## src/rtl/decoder_2ri12_multi.sv

```systemverilog
// Registered multi-lane LoongArch 2RI12 decode stage with a 2-entry skid buffer.
// Define DECODER_2RI12_MEM_EN to also decode the LD.*/ST.* opcodes.
module decoder_2ri12_multi #(
    parameter int LANES   = 2,
    parameter int CAUSE_W = 7
) (
    input  logic                       clk,
    input  logic                       rst,
    input  logic                       flush,
    input  logic                       in_valid,
    output logic                       in_ready,
    input  logic [LANES-1:0]           in_lane_valid,
    input  logic [LANES*32-1:0]        in_pc,
    input  logic [LANES*32-1:0]        in_inst,
    input  logic [LANES-1:0]           in_exc,
    input  logic [LANES*CAUSE_W-1:0]   in_exc_cause,
    output logic                       out_valid,
    input  logic                       out_ready,
    output logic [LANES-1:0]           out_lane_valid,
    output logic [LANES*32-1:0]        out_pc,
    output logic [LANES*32-1:0]        out_inst,
    output logic [LANES-1:0]           out_inst_valid,
    output logic [LANES-1:0]           out_exc,
    output logic [LANES*CAUSE_W-1:0]   out_exc_cause,
    output logic [LANES*8-1:0]         out_aluop,
    output logic [LANES*3-1:0]         out_alusel,
    output logic [LANES*32-1:0]        out_imm,
    output logic [LANES-1:0]           out_reg1_en,
    output logic [LANES*5-1:0]         out_reg1_addr,
    output logic [LANES-1:0]           out_reg2_en,
    output logic [LANES*5-1:0]         out_reg2_addr,
    output logic [LANES-1:0]           out_wr_en,
    output logic [LANES*5-1:0]         out_wr_addr
);

    localparam logic [7:0] ALU_NOP   = 8'h00;
    localparam logic [7:0] ALU_SLTI  = 8'h01;
    localparam logic [7:0] ALU_SLTUI = 8'h02;
    localparam logic [7:0] ALU_ADDIW = 8'h03;
    localparam logic [7:0] ALU_ANDI  = 8'h04;
    localparam logic [7:0] ALU_ORI   = 8'h05;
    localparam logic [7:0] ALU_XORI  = 8'h06;
`ifdef DECODER_2RI12_MEM_EN
    localparam logic [7:0] ALU_LDB   = 8'h07;
    localparam logic [7:0] ALU_LDH   = 8'h08;
    localparam logic [7:0] ALU_LDW   = 8'h09;
    localparam logic [7:0] ALU_LDBU  = 8'h0A;
    localparam logic [7:0] ALU_LDHU  = 8'h0B;
    localparam logic [7:0] ALU_STB   = 8'h0C;
    localparam logic [7:0] ALU_STH   = 8'h0D;
    localparam logic [7:0] ALU_STW   = 8'h0E;
`endif

    localparam logic [2:0] ALU_SEL_NOP        = 3'd0;
    localparam logic [2:0] ALU_SEL_ARITHMETIC = 3'd1;
    localparam logic [2:0] ALU_SEL_LOAD_STORE = 3'd2;

    localparam logic [CAUSE_W-1:0] EXC_INE = CAUSE_W'(13);

    typedef struct packed {
        logic [LANES-1:0]              lv;
        logic [LANES-1:0][31:0]        pc;
        logic [LANES-1:0][31:0]        inst;
        logic [LANES-1:0]              iv;
        logic [LANES-1:0]              exc;
        logic [LANES-1:0][CAUSE_W-1:0] cause;
        logic [LANES-1:0][7:0]         aluop;
        logic [LANES-1:0][2:0]         sel;
        logic [LANES-1:0][31:0]        imm;
        logic [LANES-1:0]              r1en;
        logic [LANES-1:0][4:0]         r1a;
        logic [LANES-1:0]              r2en;
        logic [LANES-1:0][4:0]         r2a;
        logic [LANES-1:0]              wen;
        logic [LANES-1:0][4:0]         wa;
    } beat_t;

    beat_t       w_beat;
    beat_t       r_main;
    beat_t       r_skid;
    logic        r_main_v;
    logic        r_skid_v;
    logic        w_acc;
    logic [31:0] w_inst;
    logic [7:0]  w_op;
    logic        w_hit;
    logic        w_sext;
    logic        w_ls;
    logic        w_st;

    always_comb begin
        w_beat = '0;
        w_inst = '0;
        w_op   = ALU_NOP;
        w_hit  = 1'b0;
        w_sext = 1'b0;
        w_ls   = 1'b0;
        w_st   = 1'b0;
        for (int l = 0; l < LANES; l++) begin
            w_inst = in_inst[l*32 +: 32];
            w_op   = ALU_NOP;
            w_hit  = 1'b1;
            w_sext = 1'b0;
            w_ls   = 1'b0;
            w_st   = 1'b0;
            case (w_inst[31:22])
                10'h008: begin w_op = ALU_SLTI;  w_sext = 1'b1; end
                10'h009: begin w_op = ALU_SLTUI; w_sext = 1'b1; end
                10'h00A: begin w_op = ALU_ADDIW; w_sext = 1'b1; end
                10'h00D: w_op = ALU_ANDI;
                10'h00E: w_op = ALU_ORI;
                10'h00F: w_op = ALU_XORI;
`ifdef DECODER_2RI12_MEM_EN
                10'h0A0: begin w_op = ALU_LDB;  w_sext = 1'b1; w_ls = 1'b1; end
                10'h0A1: begin w_op = ALU_LDH;  w_sext = 1'b1; w_ls = 1'b1; end
                10'h0A2: begin w_op = ALU_LDW;  w_sext = 1'b1; w_ls = 1'b1; end
                10'h0A8: begin w_op = ALU_LDBU; w_sext = 1'b1; w_ls = 1'b1; end
                10'h0A9: begin w_op = ALU_LDHU; w_sext = 1'b1; w_ls = 1'b1; end
                10'h0A4: begin
                    w_op = ALU_STB; w_sext = 1'b1; w_ls = 1'b1; w_st = 1'b1;
                end
                10'h0A5: begin
                    w_op = ALU_STH; w_sext = 1'b1; w_ls = 1'b1; w_st = 1'b1;
                end
                10'h0A6: begin
                    w_op = ALU_STW; w_sext = 1'b1; w_ls = 1'b1; w_st = 1'b1;
                end
`endif
                default: w_hit = 1'b0;
            endcase

            w_beat.lv[l]   = in_lane_valid[l];
            w_beat.pc[l]   = in_pc[l*32 +: 32];
            w_beat.inst[l] = w_inst;
            // Empty lanes carry only the pass-through fields.
            if (in_lane_valid[l]) begin
                w_beat.iv[l]  = w_hit;
                w_beat.exc[l] = in_exc[l] | ~w_hit;
                if (in_exc[l])
                    w_beat.cause[l] = in_exc_cause[l*CAUSE_W +: CAUSE_W];
                else if (!w_hit)
                    w_beat.cause[l] = EXC_INE;
                if (w_hit) begin
                    w_beat.aluop[l] = w_op;
                    w_beat.sel[l]   = w_ls ? ALU_SEL_LOAD_STORE
                                           : ALU_SEL_ARITHMETIC;
                    w_beat.imm[l]   = w_sext ? {{20{w_inst[21]}}, w_inst[21:10]}
                                             : {20'b0, w_inst[21:10]};
                    w_beat.r1en[l]  = 1'b1;
                    w_beat.r1a[l]   = w_inst[9:5];
                    w_beat.r2en[l]  = w_st;
                    w_beat.r2a[l]   = w_st ? w_inst[4:0] : 5'd0;
                    w_beat.wen[l]   = ~w_st;
                    w_beat.wa[l]    = w_st ? 5'd0 : w_inst[4:0];
                end
            end
        end
    end

    assign w_acc    = in_valid & ~r_skid_v;
    assign in_ready = ~r_skid_v;

    // Skid only fills while main is stalled, so main refills from skid first.
    always_ff @(posedge clk or posedge rst) begin
        if (rst) begin
            r_main_v <= 1'b0;
            r_skid_v <= 1'b0;
            r_main   <= '0;
            r_skid   <= '0;
        end else if (flush) begin
            r_main_v <= 1'b0;
            r_skid_v <= 1'b0;
        end else if (!r_main_v || out_ready) begin
            if (r_skid_v) begin
                r_main   <= r_skid;
                r_main_v <= 1'b1;
                r_skid_v <= 1'b0;
            end else if (w_acc) begin
                r_main   <= w_beat;
                r_main_v <= 1'b1;
            end else begin
                r_main_v <= 1'b0;
            end
        end else if (w_acc) begin
            r_skid   <= w_beat;
            r_skid_v <= 1'b1;
        end
    end

    assign out_valid      = r_main_v;
    assign out_lane_valid = r_main.lv;
    assign out_pc         = r_main.pc;
    assign out_inst       = r_main.inst;
    assign out_inst_valid = r_main.iv;
    assign out_exc        = r_main.exc;
    assign out_exc_cause  = r_main.cause;
    assign out_aluop      = r_main.aluop;
    assign out_alusel     = r_main.sel;
    assign out_imm        = r_main.imm;
    assign out_reg1_en    = r_main.r1en;
    assign out_reg1_addr  = r_main.r1a;
    assign out_reg2_en    = r_main.r2en;
    assign out_reg2_addr  = r_main.r2a;
    assign out_wr_en      = r_main.wen;
    assign out_wr_addr    = r_main.wa;

endmodule

```

## config.mk

```make
export PLATFORM = asap7
export DESIGN_NAME = decoder_2ri12_multi
export DESIGN_NICKNAME = d
export VERILOG_FILES = /design/src/rtl/decoder_2ri12_multi.sv
export SDC_FILE = /design/constraint.sdc
export NUM_CORES = 1
export LEC_CHECK = 0
export BUFFER_PORTS_ARGS = -buffer_cell BUFx3_ASAP7_75t_R
export CAP_MARGIN = 25
export CORE_ASPECT_RATIO = 1.75
export CORE_MARGIN = 3
export CORE_UTILIZATION = 55
export CORNER = TC
export DETAILED_ROUTE_END_ITERATION = 7
export PLACE_DENSITY = 0.87
export SETUP_SLACK_MARGIN = 30.0
export SKIP_LAST_GASP = 1
export SYNTH_ARGS = -nofsm -noshare
export SYNTH_HDL_FRONTEND = slang
export SYNTH_SLANG_ARGS = --single-unit
```

## constraint.sdc

```tcl
# times in ps, capacitances in fF
create_clock -name clk -period 1525 [get_ports clk]
set_input_delay 152.5 -clock clk [delete_from_list [all_inputs] [get_ports clk]]
set_output_delay 152.5 -clock clk [all_outputs]
set_load 0.5 [all_outputs]
```

# == After elaboration in Yosys (flattened, before gate mapping) ==
# Cells that the tools add are included.
# totals
rom_bits,0
regBits,528
ram_bits,0
n_memories,0
latch_bits,0
word_cells,128
in_bits,151
output_inout_bits,272
# op_classes
n_div,0
muxes,51
shift,0
n_addsub,0
eq_ne,12
n_reduce_logical,11
n_bitwise,8
multipliers,0
n_lt_le_gt_ge,0
# op_table
op,count
$mux 270,2
$mux 32,6
$eq 10x4->1 const B,12
$mux 5,8
$pmux 3 s6,2
$mux 8,4
$mux 7,4
$mux 1,23
$reduce_or 6->1,2
$mux 4,2
$reduce_and 3->1,2
$reduce_or 3->1,2
$not 1->1,5
$reduce_bool 2->1,2
$reduce_bool 3->1,1
$or 1x1->1,2
$and 1x1->1,1
$logic_not 1->1,1
$logic_or 1x1->1,1

# == Logic depth before layout (Yosys ltp) ==
# Gate-level depths: netlist of run 1.
# logic_depth
depth_word,8
mapped_depth,9
depth_no_buf,5

# == Worst setup path before layout of run 1 ==
# OpenSTA, ideal clock, no wires.
# synth_timing
path_type,input to register
start,in in_inst[62]
end,reg r_main (netlist bit out_imm[36])
t_arrival_ps,372.2
t_required_ps,1504.5
path_stages,6
slack_ps,1132.3
setup_ps,20.5
path_buffers,1
path_cell_list,OR4x1 -> OR5x1 -> OR3x2 -> NOR2x2 -> BUFx6f -> AO221x2
# synth_between
elab_chain_len,7
elab_cells_between_ends,12
cone_classes,eq/ne (6); mux (5); reduce/logical (1)
# synth_rtl
element,line,source
"start, declared",14,"input logic [LANES*32-1:0] in_inst,"
$eq 10x4->1,106,case (w_inst[31:22])
$reduce_or 6->1 (no source line) *,n/a,
$mux 1 *,106,
$mux 32 *,143,if (w_hit) begin
$mux 32 *,136,if (in_lane_valid[l]) begin
$mux 270 *,178,end else if (w_acc) begin
$mux 270 *,174,if (r_skid_v) begin
"end signal, assigned",175,r_main <= r_skid;
"end signal, assigned",179,r_main <= w_beat;
"end, declared",79,beat_t r_main;
# Every way passes the cells marked *; elsewhere a longest branch is shown, timed or not. The select of a mux whose other input is x is not followed.
# A chain may end at the register's enable or synchronous reset.

# == Worst setup path in the final report of run 1 ==
# layout_timing
start,reg r_skid_v
end,reg r_skid[261] in the netlist's numbering
# layout_between
elab_chain_len,3
# layout_rtl
element,line,source
"start, declared",82,logic r_skid_v;
"start signal, assigned",167,r_skid_v <= 1'b0;
"start signal, assigned",172,r_skid_v <= 1'b0;
"start signal, assigned",177,r_skid_v <= 1'b0;
$not 1->1,160,assign w_acc = in_valid & ~r_skid_v;
$and 1x1->1,160,
$reduce_and 3->1 (no source line),n/a,
"end signal, assigned",185,r_skid <= w_beat;
"end, declared",80,beat_t r_skid;
# No other way between the ends.

==> results of run 1 <==
worst max-delay path by stage:
stage / to / slack [ps] / cells after the start
2_1_floorplan: out_aluop[0] / 253 / 1
3_3_place_gp: r_skid[5] / 826 / 6
3_5_place_dp: r_skid[6] / 819 / 6
4_1_cts: r_skid[6] / 813 / 6
5_1_grt: r_skid[261] / 733 / 7
6_report: r_skid[261] / 728 / 7
cells in the mapped netlist:
master	instances
NOR3x1	1
TIELOx1	1
BUFx6f	4
DFFASRHQNx1	402
AO32x1	3
NOR2x1	13
OAI21x1	4
OR4x2	2
OR4x1	10
NAND2x1	275
AOI211x1	1
AO22x1	26
AND4x1	2
OA22x2	3
OA21x2	141
AO211x2	1
OR2x2	2
NOR2x2	2
AO221x1	6
OR5x1	3
BUFx3	2
OA211x2	155
AND3x1	82
AO21x1	198
XNOR2x2	1
INVx1	279
OR3x2	1
AOI22x1	2
BUFx2	204
AO221x2	21
OR3x1	13
TIEHIx1	1
OA31x2	1
AOI21x1	15
AO22x2	20
AND2x2	4
power by group:
part	leakage (nW)	internal, mW	switching (mW)
clock	12.5	0.106	0.107
sequential	68.6	0.309	0.0310
combinational	160	0.0988	0.0806
total	241	0.514	0.219
placed cells by master (no fill, tap or decap), drive strengths merged, types with 2 or more instances in the layout:
| cell | n |
|---|---|
| OA211 | 155 |
| NAND2 | 275 |
| AND2 | 4 |
| NOR2 | 15 |
| DFFASRHQN | 402 |
| OA21 | 141 |
| AND4 | 2 |
| AND3 | 82 |
| INV | 285 |
| TIEHI | 402 |
| AOI21 | 15 |
| AO22 | 46 |
| OA22 | 3 |
| BUF | 444 |
| AOI22 | 2 |
| OAI21 | 4 |
| AO221 | 27 |
| OR3 | 14 |
| TIELO | 26 |
| OR4 | 12 |
| OR5 | 3 |
| AO21 | 198 |
| AO32 | 3 |
| OR2 | 2 |
critical path, cell delays in order, from the launching register on:
cell         delay, ps
DFFASRHQNx1        156
BUFx3               84
INVx4               89
OR4x1              114
BUFx10              57
BUFx24              62
NAND2x1             38
OA21x2              28
kinds of logic (layout without fill, tap and decap cells):
kind of cell,Yosys count,count (layout),share of synthesized area [%]
AOI/OAI and AO/OA,597,597,22.86
xor gates and xnor gates,1,1,0.05705
buffers and inverters,489,729,9.900
DFF,402,402,54.20
other,2,428,0.03112
and+or+nand+nor,410,410,12.94
layout make-up:
class,count,area [sq um],share of cell area [%]
sequential,402,152.4,45.17
multi-input combinational,1008,100.9,29.89
timing repair buffer,415,38.52,11.42
tie,428,18.72,5.549
inverter,279,12.29,3.643
clock buffer,29,7.582,2.247
tap,218,6.357,1.884
clock inverter,6,0.6415,0.1902
layer usage:
metal,wire [um],GRT usage [%],vias to the layer above
M1,-,-,7101
M2,2181,20.44,11109
M3,3356,19.68,1755
M4,1304,6.243,245
M5,427,3.554,4
M6,1,0,0
M7,0,0,-
registers in the layout (all words and copies together), names as in the netlist:
signal	count
out_exc	2
out_wr_addr	10
out_exc_cause	14
out_lane_valid	2
out_inst	64
out_inst_valid	2
out_valid	1
r_skid	200
r_skid_v	1
out_pc	64
out_reg1_addr	10
out_imm	26
out_aluop	6
per-stage QoR:
stage | instances | instance area (sq um)
after floorplan | 2327 | 299.8
after global placement | 2745 | 326.9
after detailed placement | 2747 | 327.8
after CTS | 2782 | 336.0
after global routing | 2785 | 337.4
final | 2785 | 337.4
==> run_results.csv, run 1 <==
group,metric,value,unit
drt,wl_per_cell,2.610,um
run_status,status,"complete, but fails checks",
die,rows,109,
die,initial_core_util,55.98,%
clock_network,holdBufCountCts,0,
synth,ys_ff_latch,402,
worst_setup_path,cp_max_fo,105,
clock_network,post_cts.repair.setup_buffers,0,
sta,hold_violations,0,
worst_setup_path,reg2reg_depth,7,
power,power.density,2174,nW/um^2
sta,min_period,797.0,ps
clock_network,cts_buffers,20,
grt,overflow,0,
grt,grt_pass1_wl,10.87,mm
placed_design,gp_congestion,0.5906,
placed_design,hpwl,5.273,mm
sta,fmaxAchievable,1.255,GHz
sta,worst_slack,728.0,ps
min_path,min_path_type,"flip-flop to flip-flop",
clock_network,cts_root_buffer,"BUFx8",
die,dieArea,829.1,sq um
layout,drive_gt1_share,31.44,%
power,finalPower,0.7332,mW
synth,yosysUniqueCellTypes,36,
synth,yosysSeqAreaShare,54.20,%
layout,utilization,67.18,%
worst_setup_path,crit_start,"r_skid_v",
clock_network,cts_buffer_depth,3,
clock_network,cts.repair.resized,0,
grt,grt_max_degree,171,
clock_network,clk_pin_slew,18,ps
clock_network,htreeDepth,1,
clock_network,clock_latency,92,ps
worst_setup_path,path_class,"flip-flop to flip-flop",
sta,drv_slew,62,
worst_setup_path,r2r-start,"r_skid_v",
synth,yosys_warnings,1,
synth,yosys.area.top_type,"DFFASRHQNx1",
synth,post_synth_main_area_contributors,"DFFASRHQNx1 (54%), NAND2x1 (8.6%), OA211x2 (6.4%)",
drt,drt-total-wl,7.269,mm
sta,whs,55.47,ps
layout,nets,2705,
sta,final.period_utilization,52.26,%
worst_setup_path,worstPathRequired,1593,ps
drt,drt_iter0_markers,545,
power,ir_worst_vdd,0.0009034,V
drt,num_vias,20214,
worst_setup_path,rrSetupSlack,728,ps
sta,setup-tns-final,0,ps
min_path,holdPathStages,1,
synth,synth_top_area_share,54.20,%
drt,ant_nets,0,
run_status,violations,"max-slew violations",
sta,skew,9.634,ps
worst_setup_path,crit_path_start_kind,"flip-flop",
sta,worstMarginPinSlew,375.7,ps
die,dieWidth,23.09,um
synth,postSynthAreaPerCell,0.1479,sq um
synth,synth_area,281.1,sq um
synth,syn_inst,1901,
layout,n_antenna_cell,0,
drt,viasPerCell,7.258,
clock_network,cts_tree,"done",
die,die_h,35.91,um
die,io_pins,423,
layout,area_growth,19.99,%
flow_run,cap_violations,0,
clock_network,cts.sinks,402,
sta,rsz0062_at_grt,"no",
worst_setup_path,cp.arrival,865,ps
sta,finalSetupViolations,0,
power,leakage,241.2,nW
sta,slew_headroom,-17.40,%
grt,grt_pass1_vias,18572,
min_path,min_from,"r_skid[66]",
layout,fill_cells,2383,
placed_design,place_ws,819.1,ps
drt,drc,0,
worst_setup_path,cp-end-kind,"flip-flop",
grt,grt.total_usage,10.13,%
min_path,holdPathEnd,"r_skid[66]",
placed_design,io_buffers,396,
drt,drtPass1Iterations,4,
worst_setup_path,r2r-end,"r_skid[261]",
die,design.core.area,502.2,sq um
(Power assumes the default switching activity.)
==> inputs of run 2 (changes only) <==
--- a/config.mk
+++ b/config.mk
@@ -5,6 +5,7 @@
 export SDC_FILE = /design/constraint.sdc
 export NUM_CORES = 1
 export LEC_CHECK = 0
+export ABC_AREA = 1
 export BUFFER_PORTS_ARGS = -buffer_cell BUFx3_ASAP7_75t_R
 export CAP_MARGIN = 25
 export CORE_ASPECT_RATIO = 1.75
==> constraint.sdc (replaced) <==
# times in ps, capacitances in fF
create_clock -name clk -period 778 [get_ports clk]
set_input_delay 77.8 -clock clk [delete_from_list [all_inputs] [get_ports clk]]
set_output_delay 77.8 -clock clk [all_outputs]
set_load 0.5 [all_outputs]
==> run 2 against run 1 <==
Against the previous run:
- the flow still finishes with violations (max-slew violations)
- critical path type unchanged
- combinational power up 140%
- routed wire length increased by 3.0%
- clock skew increased by 1.3 ps
- sequential power increased by 120%
- final area up 5.1%
- setup slack got worse by 410 ps
- via count increased by 4.3%
- total power increased by 120%
- sequential cell count did not move
==> run_results.csv, run 2 <==
group,metric,value,unit
grt,grt_pass1_wl,11.23,mm
clock_network,clk_pin_slew,22,ps
synth,synth_most_common_cell,"AO21x1",
layout,final_cell_area,354.6,sq um
power,leakage,232.2,nW
worst_setup_path,worstPathRequired,853,ps
drt,m3_length,3.426,mm
placed_design,io_buffers,396,
clock_network,cts_buffers,20,
sta,rsz0062_at_grt,"no",
power,finalPower,1.596,mW
sta,hold_violations,0,
clock_network,htreeDepth,1,
run_status,status,"complete, but fails checks",
synth,ys_ff_latch,402,
drt,drt_iter0_markers,511,
sta,setup-tns-final,0,ps
min_path,holdPathStages,2,
worst_setup_path,crit_path_start_kind,"flip-flop",
drt,ant_nets,0,
sta,final.period_utilization,59.30,%
worst_setup_path,r2r-end,"r_skid[258]",
synth,synth_area,291.6,sq um
layout,regMostFlops,"r_skid",
worst_setup_path,rrSetupSlack,317,ps
worst_setup_path,cp.arrival,537,ps
synth,yosys.area.top_type,"DFFASRHQNx1",
layout,drive_gt1_share,23.25,%
die,die_h,36.46,um
min_path,min_path_type,"input pin to flip-flop",
layout,fin_cells,3052,
worst_setup_path,path_class,"flip-flop to flip-flop",
clock_network,cts.sinks,402,
clock_network,cts_buffer_depth,3,
layout,n_antenna_cell,0,
sta,skew,10.97,ps
drt,drc,0,
power,clkPwrFrac,26.3,%
die,dieWidth,23.41,um
power,power.density,4500,nW/um^2
grt,grt.total_usage,10.09,%
clock_network,post_cts.repair.setup_buffers,0,
drt,num_vias,21083,
layout,largest_register_ffs,200,
worst_setup_path,crit_start,"r_skid_v",
power,p_comb_share,27.2,%
drt,drtPass1Iterations,4,
worst_setup_path,crit_end,"r_skid[258]",
worst_setup_path,reg2reg_depth,7,
power,p_int,1.086,mW
clock_network,cts.repair.resized,0,
sta,fmaxAchievable,2.168,GHz
drt,drt-total-wl,7.485,mm
die,io_pins,423,
layout,layout_commonest_cell,"AO21x1",
synth,async_reset_ff_share,100.0,%
synth,synth_top_area_share,52.26,%
drt,wl_m2,2.324,mm
synth,yosysSeqAreaShare,52.26,%
run_status,violations,"max-slew violations",
sta,finalSetupViolations,0,
power,p_sw,0.5095,mW
die,rows,111,
sta,worstMarginPinSlew,338.5,ps
grt,grt_pass1_vias,19341,
sta,min_period,461.3,ps
power,seq_power_share,46.5,%
worst_setup_path,cp_max_fo,98,
synth,yosys_warnings,1,
worst_setup_path,cp-end-kind,"flip-flop",
layout,area_growth,21.62,%
placed_design,dp.cells,2922,
synth,ys_top_cells_by_count,"AO21x1 (420), NOR2x1 (408), DFFASRHQNx1 (402)",
drt,dr_wl_m4,1.396,mm
power,ir_worst_vdd,0.002952,V
die,dieArea,853.3,sq um
grt,grt_max_degree,171,
layout,nets,2967,
synth,post_synth_main_area_contributors,"DFFASRHQNx1 (52%), AO21x1 (13%), NOR2x1 (12%)",
flow_run,cap_violations,0,
placed_design,place_area,338.4,sq um
drt,wl_per_cell,2.452,um
clock_network,cts_tree,"done",
synth,yosysUniqueCellTypes,28,
synth,postSynthAreaPerCell,0.1415,sq um
clock_network,clock_latency,95,ps
clock_network,cts_root_buffer,"BUFx8",
power,p_sw_share,31.93,%
synth,syn_inst,2061,
sta,slew_headroom,-5.771,%
placed_design,gp_congestion,0.5795,
layout,final_cell_mix,"AO21x1 (420), NOR2x1 (408), BUFx3 (405)",
drt,viasPerCell,6.908,
sta,whs,4.507,ps
die,design.core.area,519.5,sq um
grt,overflow,0,
sta,drv_slew,41,
die,initial_core_util,56.13,%
worst_setup_path,r2r-start,"r_skid_v",
layout,fill_cells,2355,
placed_design,hpwl,5.322,mm
synth,synth_flop_cell,"DFFASRHQNx1",
run 2: logic make-up after synthesis:
family / share of synthesized area, %
AO/OA/AOI/OAI: 20.87
buffers and inverters: 9.630
flip-flops: 52.26
other: 0.03000
AND/OR/NAND/NOR: 17.21
run 2: layout make-up:
class	instances	area [sq um]	area share, %
repair buffers	508	44.56	12.56
multi-input cells	1168	111.0	31.31
clock buffers	27	7.159	2.019
flip-flops and latches	402	152.4	42.97
inverters	288	12.79	3.606
tie cells	428	18.72	5.279
well taps	222	6.474	1.826
clock inverters	9	1.502	0.4235
run 2: how the worst min path moves through the flow:
| stage | start | end | slack [ps] |
|---|---|---|---|
| floorplan | r_skid[123] | r_skid[123] | 54 |
| global placement | r_skid[133] | r_skid[133] | 55 |
| detailed placement | r_skid[134] | r_skid[134] | 57 |
| CTS | in_pc[16] | r_skid[220] | 0.02 |
| global route | in_pc[25] | r_skid[229] | 0.05 |
| finish | in_inst[47] | r_skid[187] | 5 |
run 2: power by group through the flow:
stage	clock network (mW)	registers (mW)	logic, mW
2_1_floorplan	0	0.744	0.287
3_3_place_gp	0	0.749	0.417
3_5_place_dp	0	0.753	0.424
4_1_cts	0.424	0.741	0.432
5_1_grt	0.440	0.748	0.461
6_report	0.420	0.742	0.434
run 2: what timing repair did:
action | CTS | global route
hold endpoints to repair | 76 | 29
hold buffers | 64 | 28
endpoints found under the setup margin | 0 | 0
run 2: routing by layer:
metal | part of all wire (%) | global-route usage, % | up-vias
M4 | 19 | 6.578 | 192
M6 | 0 | 0 | 2
M1 | - | - | 7561
M5 | 4.5 | 2.807 | 2
M2 | 31 | 21.06 | 11521
M3 | 46 | 19.34 | 1805
M7 | 0 | 0 | -
run 2: through the flow:
| stage | worst slack [ps] | util, % |
|---|---|---|
| after floorplan | 148.2 | - |
| after CTS | 353.3 | 67.70 |
| after global routing | 281.0 | 68.26 |
| final | 316.7 | 68.26 |
| after global placement | 342.2 | 65.10 |
| after detailed placement | 356.5 | 65.13 |
run 2: critical path, stage by stage (launching register included):
cell and delay (ps):
DFFASRHQNx1 66, BUFx6f 44, NAND2x1 37, NOR2x1 49
BUFx10 52, BUFx24 68, NOR2x1 23, AO21x1 21
